==> src/rtl/add_serial_pkg.sv <==
// Shared types and defaults for the serial-adder operand feeder.
// State encoding is fixed so the FSM can be probed by downstream debug logic.
package add_serial_pkg;

    typedef enum logic [1:0] {
        IDLE  = 2'd0,
        ISSUE = 2'd1,
        WAIT  = 2'd2,
        HOLD  = 2'd3
    } state_t;

    localparam int DEFAULT_DEPTH = 4;
    localparam int DEFAULT_LAT   = 10;
    localparam int OP_W          = 8;
    localparam int ENTRY_W       = 2 * OP_W;
    localparam int CNT_W         = 4;

endpackage

==> src/rtl/add_op_fifo.sv <==
// Operand-pair FIFO: entries are {a,b}; refuses pushes when full and pops when empty.
// Head is the oldest entry, read combinationally from the storage array.
module add_op_fifo
    import add_serial_pkg::*;
#(
    parameter int DEPTH = DEFAULT_DEPTH
) (
    input  logic               clk,
    input  logic               rst,
    input  logic               push,
    input  logic               pop,
    input  logic [ENTRY_W-1:0] wdata,
    output logic [ENTRY_W-1:0] head,
    output logic               full,
    output logic               empty
);

    localparam int PTR_W = $clog2(DEPTH);

    logic [ENTRY_W-1:0] mem [DEPTH];
    logic [PTR_W-1:0]   wr_ptr;
    logic [PTR_W-1:0]   rd_ptr;
    logic [PTR_W:0]     count;
    logic               do_push;
    logic               do_pop;

    assign full    = (count == (PTR_W + 1)'(DEPTH));
    assign empty   = (count == '0);
    assign do_push = push && !full;
    assign do_pop  = pop && !empty;
    assign head    = mem[rd_ptr];

    // NOTE: storage has no reset; the pointers and count alone define which entries are valid.
    always_ff @(posedge clk) begin
        if (do_push) begin
            mem[wr_ptr] <= wdata;
        end
    end

    // NOTE: sequential state uses non-blocking assignments so every register samples pre-edge values.
    always_ff @(posedge clk or posedge rst) begin
        if (rst) begin
            wr_ptr <= '0;
            rd_ptr <= '0;
            count  <= '0;
        end else begin
            // Power-of-two depth lets the pointers wrap by plain overflow.
            if (do_push) wr_ptr <= wr_ptr + PTR_W'(1);
            if (do_pop)  rd_ptr <= rd_ptr + PTR_W'(1);
            case ({do_push, do_pop})
                2'b10:   count <= count + (PTR_W + 1)'(1);
                2'b01:   count <= count - (PTR_W + 1)'(1);
                default: count <= count;
            endcase
        end
    end

endmodule

==> src/rtl/add_serial_feeder.sv <==
// Feeds queued operand pairs one at a time to a fixed-latency serial adder,
// captures its result after LAT cycles and holds it until the consumer takes it.
module add_serial_feeder
    import add_serial_pkg::*;
#(
    parameter int DEPTH = DEFAULT_DEPTH,
    parameter int LAT   = DEFAULT_LAT
) (
    input  logic            clk,
    input  logic            rst,
    input  logic            in_valid,
    output logic            in_ready,
    input  logic [OP_W-1:0] in_a,
    input  logic [OP_W-1:0] in_b,
    output logic            add_en,
    output logic [OP_W-1:0] add_a,
    output logic [OP_W-1:0] add_b,
    input  logic [OP_W-1:0] add_out,
    output logic            res_valid,
    input  logic            res_ready,
    output logic [OP_W-1:0] res_data,
    output logic            busy
);

    state_t              state;
    state_t              state_next;
    logic [CNT_W-1:0]    wait_cnt;
    logic [OP_W-1:0]     op_a;
    logic [OP_W-1:0]     op_b;
    logic [OP_W-1:0]     res_q;
    logic [ENTRY_W-1:0]  fifo_head;
    logic                fifo_full;
    logic                fifo_empty;
    logic                wait_done;

    add_op_fifo #(
        .DEPTH (DEPTH)
    ) u_fifo (
        .clk   (clk),
        .rst   (rst),
        .push  (in_valid && in_ready),
        .pop   (state == ISSUE),
        .wdata ({in_a, in_b}),
        .head  (fifo_head),
        .full  (fifo_full),
        .empty (fifo_empty)
    );

    assign wait_done = (wait_cnt == CNT_W'(LAT));

    always_ff @(posedge clk or posedge rst) begin
        if (rst) begin
            state <= IDLE;
        end else begin
            state <= state_next;
        end
    end

    // NOTE: state_next gets a default before the case so no path leaves it unassigned (no latch).
    always_comb begin
        state_next = state;
        case (state)
            IDLE:  if (!fifo_empty) state_next = ISSUE;
            ISSUE: state_next = WAIT;
            WAIT:  if (wait_done) state_next = HOLD;
            HOLD:  if (res_ready) state_next = IDLE;
            default: state_next = IDLE;
        endcase
    end

    // Operands are latched on the IDLE->ISSUE edge so add_a/add_b come straight from flops.
    always_ff @(posedge clk or posedge rst) begin
        if (rst) begin
            op_a     <= '0;
            op_b     <= '0;
            res_q    <= '0;
            wait_cnt <= '0;
        end else begin
            if (state == IDLE && !fifo_empty) begin
                {op_a, op_b} <= fifo_head;
            end
            case (state)
                ISSUE: wait_cnt <= CNT_W'(1);
                WAIT: begin
                    if (wait_done) begin
                        res_q    <= add_out;
                        wait_cnt <= '0;
                    end else begin
                        wait_cnt <= wait_cnt + CNT_W'(1);
                    end
                end
                default: wait_cnt <= wait_cnt;
            endcase
        end
    end

    always_comb begin
        add_en    = (state == ISSUE);
        res_valid = (state == HOLD);
        in_ready  = !fifo_full;
        busy      = (state != IDLE) || !fifo_empty;
        add_a     = op_a;
        add_b     = op_b;
        res_data  = res_q;
    end

endmodule

==> config.mk <==
export PLATFORM = ihp-sg13g2
export DESIGN_NAME = add_serial_feeder
export DESIGN_NICKNAME = d
export VERILOG_FILES = /design/src/rtl/add_serial_pkg.sv /design/src/rtl/add_op_fifo.sv /design/src/rtl/add_serial_feeder.sv
export SDC_FILE = /design/constraint.sdc
export NUM_CORES = 1
export LEC_CHECK = 0
export ABC_AREA = 1
export ABC_CLOCK_PERIOD_IN_PS = 1000
export CORE_MARGIN = 17
export CORE_UTILIZATION = 38
export CTS_CLUSTER_SIZE = 7
export DETAILED_ROUTE_END_ITERATION = 8
export DONT_BUFFER_PORTS = 1
export PLACE_DENSITY_LB_ADDON = 0.25
export SLEW_MARGIN = 20
export SYNTH_ARGS = -nofsm -noshare
export SYNTH_HDL_FRONTEND = slang
export SYNTH_SLANG_ARGS = --single-unit
==> constraint.sdc <==
create_clock -name clk -period 1 [get_ports clk]
set_input_delay 0.15 -clock clk [delete_from_list [all_inputs] [get_ports clk]]
set_output_delay 0.15 -clock clk [all_outputs]
set_load 0.005 [all_outputs]
# [Yosys cells after proc, flatten, opt, wreduce, memory -nomap -nowiden]
# Memories as Yosys holds them, arrays and structs flattened. A register that Yosys moved wholly into a read port is not among the register bits.
# Index checks and enable logic that the tools add are counted.
# W data, S select, Z words.
[classes] mux=9 n_addsub=5 reduce_logical=14 eq_ne=10
[op_table] operator="$pmux W2 S4" n=1
[op_table] operator="$pmux W4 S2" n=1
[op_table] operator="$eq A2 B2 Y1 const B" n=3
[op_table] operator="$mux W2" n=3
[op_table] operator="$pmux W3 S2" n=1
[op_table] operator="$reduce_bool A2 Y1" n=3
[op_table] operator="$add A2 B1 Y2 const B" n=2
[op_table] operator="$add A4 B1 Y4 const B" n=1
[op_table] operator="$eq A2 B1 Y1 const B" n=2
[op_table] operator="$eq A4 B4 Y1 const B" n=1
[op_table] operator="$logic_and A1 B1 Y1" n=4
[op_table] operator="$mux W4" n=1
[op_table] operator="$ne A2 B2 Y1 const B" n=2
[op_table] operator="$add A3 B1 Y3 const B" n=1
[op_table] operator="$eq A3 B3 Y1 const B" n=1
[op_table] operator="$logic_not A3 Y1" n=1
[op_table] operator="$reduce_and A3 Y1" n=1
[op_table] operator="$sub A3 B1 Y3 const B" n=1
[op_table] operator="$logic_not A1 Y1" n=2
[op_table] operator="$logic_not A2 Y1" n=1
[op_table] operator="$mux W1" n=2
[op_table] operator="$ne A2 B1 Y1 const B" n=1
[op_table] operator="$reduce_and A2 Y1" n=1
[op_table] operator="$logic_or A1 B1 Y1" n=1
[word_totals] elab_cells=45 in_bits=28 mem_bits_rw=64 reg_bits=21 n_memories=1 output_inout_bits=28
[mem_list] memory="u_fifo.mem" words=4 word_bits=16 read_ports=1 rd_clocked_by_memory_dff=1 wr=1 line="add_op_fifo.sv:20" text="logic [ENTRY_W-1:0] mem [DEPTH];"

# [Longest topological paths before layout]
# Gate-level depths: netlist (run 1).
[depth] word_depth=6 mapped_depth=8 ltp_nobuf=8

# [By module]
# A second synthesis (run 1) with hierarchy kept.
[hier_totals] hier_cells=478 area_unflattened_um2=8363.8
[by_module_without_submodules] mod="add_op_fifo" seq_area_each_um2=3478.2 area_each_um2=6012.3 cells_per_inst=361 instances=1
[by_module_without_submodules] mod="add_serial_feeder" seq_area_each_um2=1469.7 area_each_um2=2351.5 cells_per_inst=117 instances=1

# [Least setup slack after synthesis (run 1)]
# Ideal clock, no wire load.
[synth_path] kind="register to register" from="reg u_fifo.count[0]" to="mem u_fifo.mem[1][10] (netlist name)" path_stages_with_launch=8 setup_ns=0.127 required_time_ns=0.873 setup_slack_ns=0.134 path_buffers=1 synth_period_minus_slack_ns=0.866 arrival_ns=0.739 cell_sequence="dfrbpq_1 -> nor2_2 -> nand2_2 -> nand2_2 -> nor2_2 -> nand2_2 -> buf_4 -> o21ai_1"
[synth_via] elab_chain_cells=6
[synth_rtl] item="start: declaration" line="add_op_fifo.sv:23" text="logic [PTR_W:0] count;"
[synth_rtl] item="start signal: assignment" line="add_op_fifo.sv:51" text="2'b10: count <= count + (PTR_W + 1)'(1);"
[synth_rtl] item="start signal: assignment" line="add_op_fifo.sv:52" text="2'b01: count <= count - (PTR_W + 1)'(1);"
[synth_rtl] item="start signal: assignment" line="add_op_fifo.sv:53" text="default: count <= count;"
[synth_rtl] item="$eq A3 B3 Y1 *" line="add_op_fifo.sv:27" text="assign full = (count == (PTR_W + 1)'(DEPTH));"
[synth_rtl] item="$logic_not A1 Y1 *" line="add_serial_feeder.sv:100" text="in_ready = !fifo_full;"
[synth_rtl] item="via in_ready" line="add_serial_feeder.sv:12" text="output logic in_ready,"
[synth_rtl] item="$logic_and A1 B1 Y1" line="add_serial_feeder.sv:41" text=".push (in_valid && in_ready),"
[synth_rtl] item="$logic_and A1 B1 Y1 *" line="add_op_fifo.sv:29" text="assign do_push = push && !full;"
[synth_rtl] item="$mux W1 *" line="add_op_fifo.sv:35" text="if (do_push) begin"
[synth_rtl] item="$mux W1 (not written as such) *" line="add_op_fifo.sv:36" text="mem[wr_ptr] <= wdata;"
[synth_rtl] item="end: declaration" line="add_op_fifo.sv:20"
# Mark *: on every way through the listed nets, which the timed path passes. The rest lies on a longest branch.

# [Final worst setup path (run 1)]
[layout_path] from="reg u_fifo.count[2]" to="reg state[0]"
[layout_via] elab_chain_cells=3
[layout_rtl] item="$logic_not A3 Y1" line="add_op_fifo.sv:28" text="assign empty = (count == '0);"
[layout_rtl] item="$ne A2 B2 Y1 (no source line)"
[layout_rtl] item="$reduce_and A3 Y1 (no source line)"
[layout_rtl] item="end signal: assignment" line="add_serial_feeder.sv:55" text="state <= state_next;"
[layout_rtl] item="end: declaration" line="add_serial_feeder.sv:25" text="state_t state;"
# Every way passes these cells.
# A chain may end at the register's enable or synchronous reset.

==> metrics.md, run 1 <==
| Metric | Value |
|---|---|
| Tightest Pin Transition | `222 ps` |
| Placed Instance Area | `9120 sq um` |
| Vias | `3,606` |
| H-tree Lvls | `4` |
| Via/cell ratio | `about 5.5` |
| Yosys top cell area share | `59.1%` |
| Metal4 Routed Length | `333 um` |
| DP Cell Count | `598` |
| Vias in the first global route | `3,766` |
| Yosys warning total | `1` |
| VDD IR max | `between 15 and 20 mV` |
| Hold Fails Final Rpt | `0` |
| Starting Density | `approximately two fifths` |
| Synth top area cells | `dfrbpq_1 59%, o21ai_1 14%, nand2_1 8.4%` |
| Fin Setup TNS | `-222 ps` |
| Critical-path maximum fanout | `4` |
| Die area | `around 33,000 sq um` |
| Wl on Metal2 | `7740 um` |
| Hold/Removal Path Class | `in -> reg` |
| Violated checks | `fanout limit, setup timing` |
| CP startpoint kind | `register` |
| # rows | `38` |
| Cell area after layout | `10,800 sq um` |
| Endpoints failing setup | `15` |
| Status | `finished, violations left` |
| Num ports | `56` |
| Tap cells | `0` |
| Post-synth cell types | `23` |
| Hold_ws | `approximately 24 ps` |
| Initial antenna violation count | `0` |
| Filler cells | `1,218` |
| Routed Antenna Nets | `0` |
| Die X | `182 um` |
| Num CTS Buffers | `17` |
| Mean Syn Cell Area | `16.7 sq um` |
| Drt drc | `0` |
| Skew-Pair Late Insertion Delay | `290 ps` |
| Largest net degree at the start of global routing | `17` |
| Metal3 WL post-DR | `6760 um` |
| Kind of critical path | `reg -> reg` |
| Multi-input logic area | `2750 sq um` |
| Fin util | `50.7%` |
| Leak pwr | `727 nW` |
| DR pass1 iterations | `4` |
| Fin cells | `655` |
| Clock transition at path regs | `~30 ps` |
| Clock Skews | `4.51 ps` |
| Worst slack at placement | `-25.2 ps` |
| PD cells | `1580 nW/um^2` |
| Gpl congestion | `0.461` |
| Register cell area after layout | `4950 sq um` |
| Core ar. | `21,200 sq um` |
| Pins over their fanout limit | `1` |
| Final #Nets | `674` |
| Sequential element share of the synthesized area | `about 59%` |
| Post-layout minimum cycle time | `1050 ps` |
| Layout cell share with drive strength beyond 1 | `13.3%` |
| Mapped Cells | `501` |
| Mapped cell area | `8370 sq um` |
| Max Slew Vio Count | `0` |
| Final setup margin | `-46.8 ps` |
| WP data required | `between 1000 and 1500 ps` |
| CTS root buf | `buf_8` |
| DP HPWL | `11,200 um` |
| Detailed Route WL | `14,800 um` |
| CTS Buffer Depth | `2` |
| Most frequent cells in the layout | `132 x o21ai_1, 98 x dfrbpq_1, 88 x nand2_1` |
| Grt ovf | `0` |
| Most common cell after layout, fill and taps aside | `o21ai_1` |
| DRT iter0 DRCs | `just under 200` |
| Die Height | `182 um` |
| First-pass GRT wire length | `23,400 um` |
| Number of inserted diodes | `0` |
| Maxcap violations | `0` |
| Leading area contributor after synthesis | `dfrbpq_1` |
| Overall routing resource usage | `6.06%` |
| TritonCTS Sinks | `101` |
| Final period utilization | `105%` |
| DR WL/cell | `approximately 23 um` |
| FMAX | `955 MHz` |
| Number of synthesized register bits | `101` |
| CTS tree | `done` |
| Crit path DAT | `1220 ps` |
| Slew HR | `91.2%` |
| RSZ-0062 raised after global routing | `yes` |
| Total Power | `17.0 mW` |
| PortBufs | `0` |
| Worst setup EP type | `register` |
| Area delta synth->final | `28.6%` |
-- path summary, 6_finish.rpt --
check                                        startpoint                      endpoint  slack, ps  cells past startpoint
hold / removal                                  in_a[4]   u_fifo.mem[3][12]$_DFFE_PP_         20                      2
max in group asynchronous                           rst       wait_cnt[0]$_DFFE_PP0P_        660                      2
hold reg to reg            u_fifo.wr_ptr[0]$_DFFE_PP0P_  u_fifo.wr_ptr[0]$_DFFE_PP0P_        280                      1
setup reg to reg            u_fifo.count[2]$_DFFE_PP0P_          state[0]$_DFFE_PP0P_        -50                     10
min in group asynchronous                           rst       res_data[1]$_DFFE_PP0P_         50                      1
setup / recovery            u_fifo.count[2]$_DFFE_PP0P_          state[0]$_DFFE_PP0P_        -50                     10
-- repair_timing --
item | 4_1_cts | 5_1_grt
pin swaps | 4 | 9
setup buffers | 10 | 11
endpoints found under the hold margin | 10 | 0
resized for setup | 10 | 61
setup endpoints to repair | 32 | 80
cloned | 0 | 0
hold buffers | 9 | 0
-- cell usage after synthesis --
cell type	number
nor2_1	22
nor4_2	1
and2_1	2
inv_1	62
nand2b_1	1
tiehi	1
o21ai_1	132
nand2_2	5
and3_1	1
buf_1	7
buf_8	4
xnor2_1	7
nand3_1	6
inv_2	2
nand4_1	1
nand2_1	97
buf_2	7
dfrbpq_1	101
a22oi_1	1
buf_4	10
mux2_1	8
a21oi_1	21
nor2_2	2
-- cell type report --
type | instances | area share (%)
clock inverter | 11 | 0.556
timing repair buffer | 91 | 13.3
inverter | 64 | 3.34
clock buffer | 17 | 6.96
tie | 64 | 4.31
multi-input combinational | 307 | 25.6
sequential | 101 | 46.0
-- cells by family (layout without fill, tap and decap cells) --
kind of cell	count (synthesis)	count (layout)	synth area share (%)
buffers and inverters	92	183	8.43
AO/OA/AOI/OAI	154	154	16.7
other	1	64	0.0867
flip-flops	101	101	59.1
AND/OR/NAND/NOR	138	138	12.7
multiplexers	8	8	1.73
XOR/XNOR	7	7	1.21
-- state kept, by name, indices dropped and copies added, names as in the netlist --
register and count:
u_fifo.wr_ptr 2, u_fifo.mem 64, state 2, u_fifo.count 3, wait_cnt 4, u_fifo.rd_ptr 2
add_b 8, add_a 8, res_data 8
-- routing by layer --
metal   track usage (%)  part of all wire [%]
Metal5                0                     0
Metal4            0.202                   2.2
Metal3             9.92                    46
Metal2             14.7                    52
-- power breakdown --
group / total, mW / switching, mW / internal (mW)
clock: 3.63 / 1.20 / 2.43
sequential: 8.70 / 0.700 / 8.00
combinational: 4.70 / 2.50 / 2.20
total: 17.0 / 4.39 / 12.6
-- critical path, cell delays in order (launching register included) --
cell and delay, ps:
dfrbpq_2 200, inv_1 50, buf_2 80, nand4_1 140, buf_1 100, buf_1 70, buf_1 60, buf_1 60
buf_1 60, nand3_1 50, nand2_1 60
(Power assumes the default switching activity.)
==> inputs of run 2 (changes only) <==
--- a/config.mk
+++ b/config.mk
@@ -8,11 +8,11 @@
 export ABC_AREA = 1
 export ABC_CLOCK_PERIOD_IN_PS = 1000
 export CORE_MARGIN = 17
-export CORE_UTILIZATION = 38
+export CORE_UTILIZATION = 25
 export CTS_CLUSTER_SIZE = 7
 export DETAILED_ROUTE_END_ITERATION = 8
 export DONT_BUFFER_PORTS = 1
-export PLACE_DENSITY_LB_ADDON = 0.25
+export PLACE_DENSITY = 0.45
 export SLEW_MARGIN = 20
 export SYNTH_ARGS = -nofsm -noshare
 export SYNTH_HDL_FRONTEND = slang
==> run 2 against run 1 <==
Effect of this change: the flow still finishes with violations (fanout limit, setup timing); critical path depth fell by 6; clock power about the same; wire length grew 5.4%; register-to-register slack worse by 20 ps; first-iteration DRC count shrank 36%; combinational power rose by 6.4%; clock-buffer cell count stayed put; sequential power about the same; worst setup slack got worse by 46 ps; hold slack about the same; clock skew about the same; critical endpoint is now busy.
==> metrics.md, run 2 (synthesis gave the netlist of run 1 again) <==
| Metric | Value |
|---|---|
| Status | `finished, violations left` |
| Violated checks | `fanout limit, setup timing` |
| H-tree Lvls | `4` |
| Detailed Route WL | `15,600 um` |
| Kind of critical path | `reg -> out` |
| FMAX | `slightly above 900 MHz` |
| Num CTS Buffers | `17` |
| Fin util | `33.6%` |
| Worst hold start | `in_b[5]` |
| First-pass GRT wire length | `23,900 um` |
| Tap cells | `0` |
| Placed Instance Area | `9170 sq um` |
| Worst Reg-to-Reg Cells | `9` |
| Multi-input logic area | `2760 sq um` |
| PD cells | `approximately 1600 nW/um^2` |
| Register cell area after layout | `roughly 4900 sq um` |
| DP Cell Count | `598` |
| Final setup margin | `-92.7 ps` |
| Gpl congestion | `0.513` |
| Fin cells | `656` |
| Comb power frac | `28.9%` |
| R2R Path End | `add_b[3]$_DFFE_PP0P_` |
| Clock power share | `21.1%` |
| Max reg flops | `64` |
| CP Cell Sequence | `inv_1 -> buf_1 -> nand4_1 -> buf_2` |
| CP max stage cell | `dfrbpq_1` |
| Largest net degree at the start of global routing | `17` |
| CTS tree | `done` |
| Flop pwr share | `50.1%` |
| Num ports | `56` |
| Die Height | `217 um` |
| Worst setup EP type | `output port` |
| CP startpoint kind | `register` |
| Clock Skews | `4.18 ps` |
| CTS root buf | `buf_8` |
| Hold worst-path end | `u_fifo.mem[2][5]$_DFFE_PP_` |
| DR WL/cell | `23.8 um` |
| Total Power | `roughly 17 mW` |
| DRT iter0 DRCs | `between 100 and 150` |
| Via/cell ratio | `approximately 5.4` |
| Endpoints failing setup | `29` |
| RSZ-0062 raised after global routing | `yes` |
| PortBufs | `0` |
| Critical-path maximum fanout | `4` |
| Number of inserted diodes | `0` |
| Final #Nets | `between 600 and 700` |
| DR pass1 iterations | `4` |
| Hold Fails Final Rpt | `0` |
| Critical R2R Launch | `u_fifo.count[0]$_DFFE_PP0P_` |
| Core ar. | `32,400 sq um` |
| Most common cell after layout, fill and taps aside | `o21ai_1` |
| Worst path max stage delay | `210 ps` |
| Hold/Removal Path Class | `in -> reg` |
| Max Slew Vio Count | `0` |
| Leak pwr | `around 1400 nW` |
| Skew-Pair Late Insertion Delay | `~300 ps` |
| Flop2flop setup slack | `-70 ps` |
| Worst slack at placement | `-77.4 ps` |
| Vias | `3,545` |
| Tightest Pin Transition | `between 200 and 250 ps` |
| Pins over their fanout limit | `1` |
| Largest reg by FF count | `u_fifo.mem` |
| WP data required | `850 ps` |
| Slew HR | `91.1%` |
| Clock transition at path regs | `about 30 ps` |
| Grt ovf | `0` |
| Area delta synth->final | `30.1%` |
| Drt drc | `0` |
| Overall routing resource usage | `4.49%` |
| # rows | `47` |
| Die X | `217 um` |
| Routed Antenna Nets | `0` |
| Vias in the first global route | `3,704` |
| Filler cells | `between 2,000 and 2,500` |
| Initial antenna violation count | `0` |
| Layout cell share with drive strength beyond 1 | `14.3%` |
| DP HPWL | `11,600 um` |
| Crit path DAT | `940 ps` |
| Cell area after layout | `10,900 sq um` |
| VDD IR max | `15.9 mV` |
| Pint | `roughly 13 mW` |
| Hold path depth | `2` |
| Post-layout minimum cycle time | `1090 ps` |
| Final period utilization | `109%` |
| Maxcap violations | `0` |
| Sw Pwr | `about 4.4 mW` |
| Starting Density | `25.8%` |
| CTS Buffer Depth | `2` |
| Most frequent cells in the layout | `132 x o21ai_1, 100 x dfrbpq_1, 85 x nand2_1` |
| Sw Ratio | `25.7%` |
| Die area | `47,100 sq um` |
| TritonCTS Sinks | `between 100 and 150` |
-- run 2: changes by cell type in the layout (fill, tap and decap cells not counted), sizes merged --
| cell | before | now |
|---|---|---|
| buf | 99 | 100 |
-- run 2: area by class of cell --
class                      instances  share of cell area [%]
timing repair buffer              92                    14.3
clock inverter                    11                   0.549
inverter                          64                    3.28
multi-input combinational        307                    25.3
sequential                       101                    45.4
tie                               64                    4.26
clock buffer                      17                    6.88
-- run 2: worst max-delay path: cells and delay by family (launching register included) --
kind / cells / cell delay (ps)
flip-flops: 1 / 210
AND/OR/NAND/NOR: 1 / 170
buffers and inverters: 3 / 260
-- run 2: stage by stage --
step	hold WS, ps	setup TNS (ps)
final	24.5	-813
after global routing	13.3	-4600
after CTS	10.9	-526
after detailed placement	274	-992
after global placement	277	-305
after floorplan	260	0
-- run 2: how the worst max path moves through the flow --
stage                                      from                           to  slack (ps)  depth (start not counted)
floorplan           u_fifo.count[0]$_DFFE_PP0P_  u_fifo.mem[1][10]$_DFFE_PP_         130                          7
detailed placement  u_fifo.count[0]$_DFFE_PP0P_   u_fifo.mem[0][4]$_DFFE_PP_         -80                          7
global route        u_fifo.count[2]$_DFFE_PP0P_                         busy        -160                          4
CTS                 u_fifo.count[1]$_DFFE_PP0P_                         busy         -90                          4
global placement    u_fifo.count[0]$_DFFE_PP0P_   u_fifo.mem[0][0]$_DFFE_PP_         -40                          7
finish              u_fifo.count[2]$_DFFE_PP0P_                         busy         -90                          4
-- run 2: routing by layer --
layer | track usage (%) | wire [um] | vias up
Metal1 | - | - | 1951
Metal2 | 10.3 | 8060 | 1576
Metal3 | 7.86 | 7500 | 18
Metal4 | 0 | 63 | 0
Metal5 | 0 | 0 | -
-- run 2: repair_timing --
action,4_1_cts,5_1_grt
pin swaps,3,15
hold buffers,9,0
gates resized for setup,4,75
endpoints found under the setup margin,55,85
setup buffers,6,16
hold endpoints to repair,10,0
-- run 2: power by group through the flow --
stage | Clock [mW] | Combinational, mW | Sequential, mW
floorplan | 0 | 2.80 | 8.50
CTS | 3.74 | 4.16 | 8.69
detailed placement | 0 | 4.05 | 8.73
global route | 3.89 | 5.64 | 8.83
finish | 3.65 | 5.00 | 8.68
global placement | 0 | 3.98 | 8.72
==> inputs of run 3 (changes only) <==
--- a/config.mk
+++ b/config.mk
@@ -5,14 +5,13 @@
 export SDC_FILE = /design/constraint.sdc
 export NUM_CORES = 1
 export LEC_CHECK = 0
-export ABC_AREA = 1
 export ABC_CLOCK_PERIOD_IN_PS = 1000
 export CORE_MARGIN = 17
 export CORE_UTILIZATION = 25
 export CTS_CLUSTER_SIZE = 7
 export DETAILED_ROUTE_END_ITERATION = 8
 export DONT_BUFFER_PORTS = 1
-export PLACE_DENSITY = 0.45
+export PLACE_DENSITY = 0.46
 export SLEW_MARGIN = 20
 export SYNTH_ARGS = -nofsm -noshare
 export SYNTH_HDL_FRONTEND = slang
==> run 3 against run 2 <==
Effect of this change: highest routed layer unchanged; non-clock buffer count shrank 21; sequential share of layout area grew 2.9 points; maximum frequency grew 6.8%; final area shrank 6.0%; die area shrank 1.8%; sequential power grew 5.0%; via count shrank 26%; largest power group unchanged; combinational power shrank 12%; utilization shrank 1.7 points; synthesized cell count shrank 40%; the run ends with hold timing, fanout limit, setup timing unresolved; critical path type is now reg -> reg; worst setup slack gained 69 ps.
==> metrics.md, run 3 <==
| Metric | Value |
|---|---|
| Status | `finished, violations left` |
| Violated checks | `hold timing, fanout limit, setup timing` |
| Hold worst-path end | `u_fifo.mem[0][0]$_DFFE_PP_` |
| H-tree Lvls | `4` |
| Drt drc | `0` |
| PortBufs | `0` |
| Most frequent cells after synthesis | `101 x dfrbpq_1, 47 x mux2_1, 43 x mux2_2` |
| Clock power share | `21.2%` |
| Gpl congestion | `0.457` |
| Clock transition at path regs | `around 30 ps` |
| Most common cell after layout, fill and taps aside | `dfrbpq_1` |
| VDD IR max | `14.2 mV` |
| Yosys warning total | `1` |
| Die Height | `215 um` |
| Fin Setup TNS | `-208 ps` |
| Yosys top cell area share | `60.4%` |
| Metal3 WL post-DR | `6320 um` |
| Num CTS Buffers | `17` |
| Sw Pwr | `3.51 mW` |
| Leading area contributor after synthesis | `dfrbpq_1` |
| Number of inserted diodes | `0` |
| Sw Ratio | `20.5%` |
| Mean Syn Cell Area | `27.3 sq um` |
| CP max stage cell | `dfrbpq_2` |
| Most frequent cells in the layout | `98 x dfrbpq_1, 64 x tiehi, 47 x mux2_1` |
| TritonCTS Sinks | `101` |
| DP Cell Count | `390` |
| Flop pwr share | `53.0%` |
| Skew-Pair Late Insertion Delay | `about 300 ps` |
| Filler cells | `2,022` |
| Mapped cell area | `8200 sq um` |
| Most used DFF post-synth | `dfrbpq_1` |
| Initial antenna violation count | `0` |
| Num ports | `56` |
| Final period utilization | `102%` |
| Mapped Cells | `300` |
| Die area | `around 46,000 sq um` |
| Leak pwr | `between 1000 and 1500 nW` |
| Die X | `roughly 220 um` |
| Most frequent cell after synthesis | `dfrbpq_1` |
| Flop2flop setup slack | `-20 ps` |
| DR WL/cell | `31.9 um` |
| Cell area after layout | `10,200 sq um` |
| CP Cell Sequence | `nor2_2 -> a21o_2 -> nor3_2 -> buf_2 -> mux2_2` |
| Largest net degree at the start of global routing | `17` |
| Worst path max stage delay | `around 200 ps` |
| Endpoints failing setup | `20` |
| Grt ovf | `0` |
| Metal4 Routed Length | `90 um` |
| DR pass1 iterations | `4` |
| # rows | `47` |
| Overall routing resource usage | `4.24%` |
| Number of synthesized register bits | `101` |
| Sequential element share of the synthesized area | `60.4%` |
| Kind of critical path | `reg -> reg` |
| Max reg flops | `64` |
| First-pass GRT wire length | `21,400 um` |
| RSZ-0062 raised after global routing | `yes` |
| Post-layout minimum cycle time | `about 1000 ps` |
| Synth top area cells | `dfrbpq_1 60%, mux2_2 10%, mux2_1 10%` |
| R2R Path End | `u_fifo.mem[3][0]$_DFFE_PP_` |
| CTS Buffer Depth | `2` |
| Hold Fails Final Rpt | `4` |
| Hold_ws | `-7.26 ps` |
| Critical R2R Launch | `u_fifo.count[1]$_DFFE_PP0P_` |
| Hold path depth | `1` |
| Detailed Route WL | `14,200 um` |
| Hold/Removal Path Class | `in -> reg` |
| DP HPWL | `10,600 um` |
| CTS root buf | `buf_8` |
| DRT iter0 DRCs | `47` |
| Pins over their fanout limit | `1` |
| Slew HR | `90.6%` |
| Pint | `around 14 mW` |
| Vias | `between 2,000 and 3,000` |
| Fin cells | `445` |
| CTS tree | `done` |
| Starting Density | `between 20 and 30%` |
| Post-synth cell types | `30` |
| Worst Reg-to-Reg Cells | `5` |
| Worst setup EP type | `register` |
| Comb power frac | `25.7%` |
| PD cells | `1680 nW/um^2` |
| Layout cell share with drive strength beyond 1 | `22.9%` |
| Total Power | `17.2 mW` |
| Via/cell ratio | `between 5 and 6` |
| Crit path DAT | `1200 ps` |
| Wl on Metal2 | `7790 um` |
| Tightest Pin Transition | `about 230 ps` |
| FMAX | `977 MHz` |
| Worst hold start | `in_b[0]` |
| Hold-fix buffers at CTS | `24` |
| Final setup margin | `-23.4 ps` |
| Final #Nets | `between 400 and 500` |
| Area delta synth->final | `25.0%` |
| Maxcap violations | `0` |
| WP data required | `1180 ps` |
| Max Slew Vio Count | `0` |
| Routed Antenna Nets | `0` |
| Critical-path maximum fanout | `4` |
| Placed Instance Area | `8940 sq um` |
| Core ar. | `32,100 sq um` |
| Clock Skews | `7.16 ps` |
| Largest reg by FF count | `u_fifo.mem` |
| Vias in the first global route | `~3,000` |
| Tap cells | `0` |
| CP startpoint kind | `register` |
[run 3: cell types whose count changed in the layout (fill, tap and decap cells not counted), moves of 15 or more]
cell           before  now
dlygate4sd3_1       9   24
mux2_1              8   47
inv_1              72   17
mux2_2              0   43
nand2_1            85    6
nor2_1             22    6
o21ai_1           132   12
nand2_2            17    1
mux4_1              0   16
[run 3: power groups by stage]
stage	clock network (mW)	logic [mW]	registers, mW
after floorplan	0	3.47	8.83
after global placement	0	4.20	9.16
after detailed placement	0	4.25	9.18
after CTS	3.75	4.44	9.16
after global routing	3.90	4.78	9.30
final	3.64	4.42	9.11
[run 3: how the worst max path moves through the flow]
stage	from	endpoint	slack, ps	depth (start not counted)
global route	u_fifo.count[1]$_DFFE_PP0P_	u_fifo.mem[3][0]$_DFFE_PP_	-100	5
detailed placement	u_fifo.count[1]$_DFFE_PP0P_	u_fifo.mem[0][13]$_DFFE_PP_	-60	5
CTS	u_fifo.count[1]$_DFFE_PP0P_	u_fifo.mem[3][0]$_DFFE_PP_	-50	5
floorplan	u_fifo.count[0]$_DFFE_PP0P_	u_fifo.mem[3][10]$_DFFE_PP_	-170	7
global placement	u_fifo.count[0]$_DFFE_PP0P_	u_fifo.mem[0][1]$_DFFE_PP_	-110	5
finish	u_fifo.count[1]$_DFFE_PP0P_	u_fifo.mem[3][0]$_DFFE_PP_	-20	5
[run 3: routing by layer]
metal,GRT usage (%),vias up,share of wire (%)
Metal5,0,-,0
Metal4,0,0,0.63
Metal3,7.01,22,45
Metal2,10.3,1201,55
Metal1,-,1402,-
[run 3: critical path, delay by kind of cell, from the launching register on]
kind	cells	cell delay, ps
AO/OA/AOI/OAI	1	160
buffers and inverters	1	160
flip-flops	1	200
multiplexers	1	180
AND/OR/NAND/NOR	2	210
[run 3: metrics by stage]
step	hold WS [ps]	utilization (%)	worst slack [ps]
floorplan	225	-	-166
global placement	230	27.9	-111
detailed placement	238	27.9	-60.1
CTS	-12.5	31.8	-48.4
global route	-18.4	32.0	-103
finish	-7.26	32.0	-23.4
[run 3: area by class of cell]
type	instances	area, sq um	area share (%)
flip-flops and latches	101	4950	48.3
multi-input cells	174	3020	29.5
repair buffers	71	960	9.37
clock buffers	17	749	7.31
tie cells	64	464	4.53
clock inverters	11	59.9	0.584
inverters	7	39.9	0.390
[run 3: logic make-up (layout without fill, tap and decap cells)]
| group | after synthesis | in the layout | synth area share (%) |
|---|---|---|---|
| buf+inv | 24 | 106 | 2.99 |
| simple gates | 42 | 42 | 4.94 |
| compound gates | 21 | 21 | 2.43 |
| mux | 106 | 106 | 28.3 |
| other cells | 1 | 64 | 0.0885 |
| xor+xnor | 5 | 5 | 0.885 |
| flops | 101 | 101 | 60.4 |
[run 3: what timing repair did]
item,CTS,global route
cloned,0,0
setup endpoints to repair,47,67
pin swaps,3,3
resized for setup,12,5
setup buffers,1,2
endpoints found under the hold margin,73,4
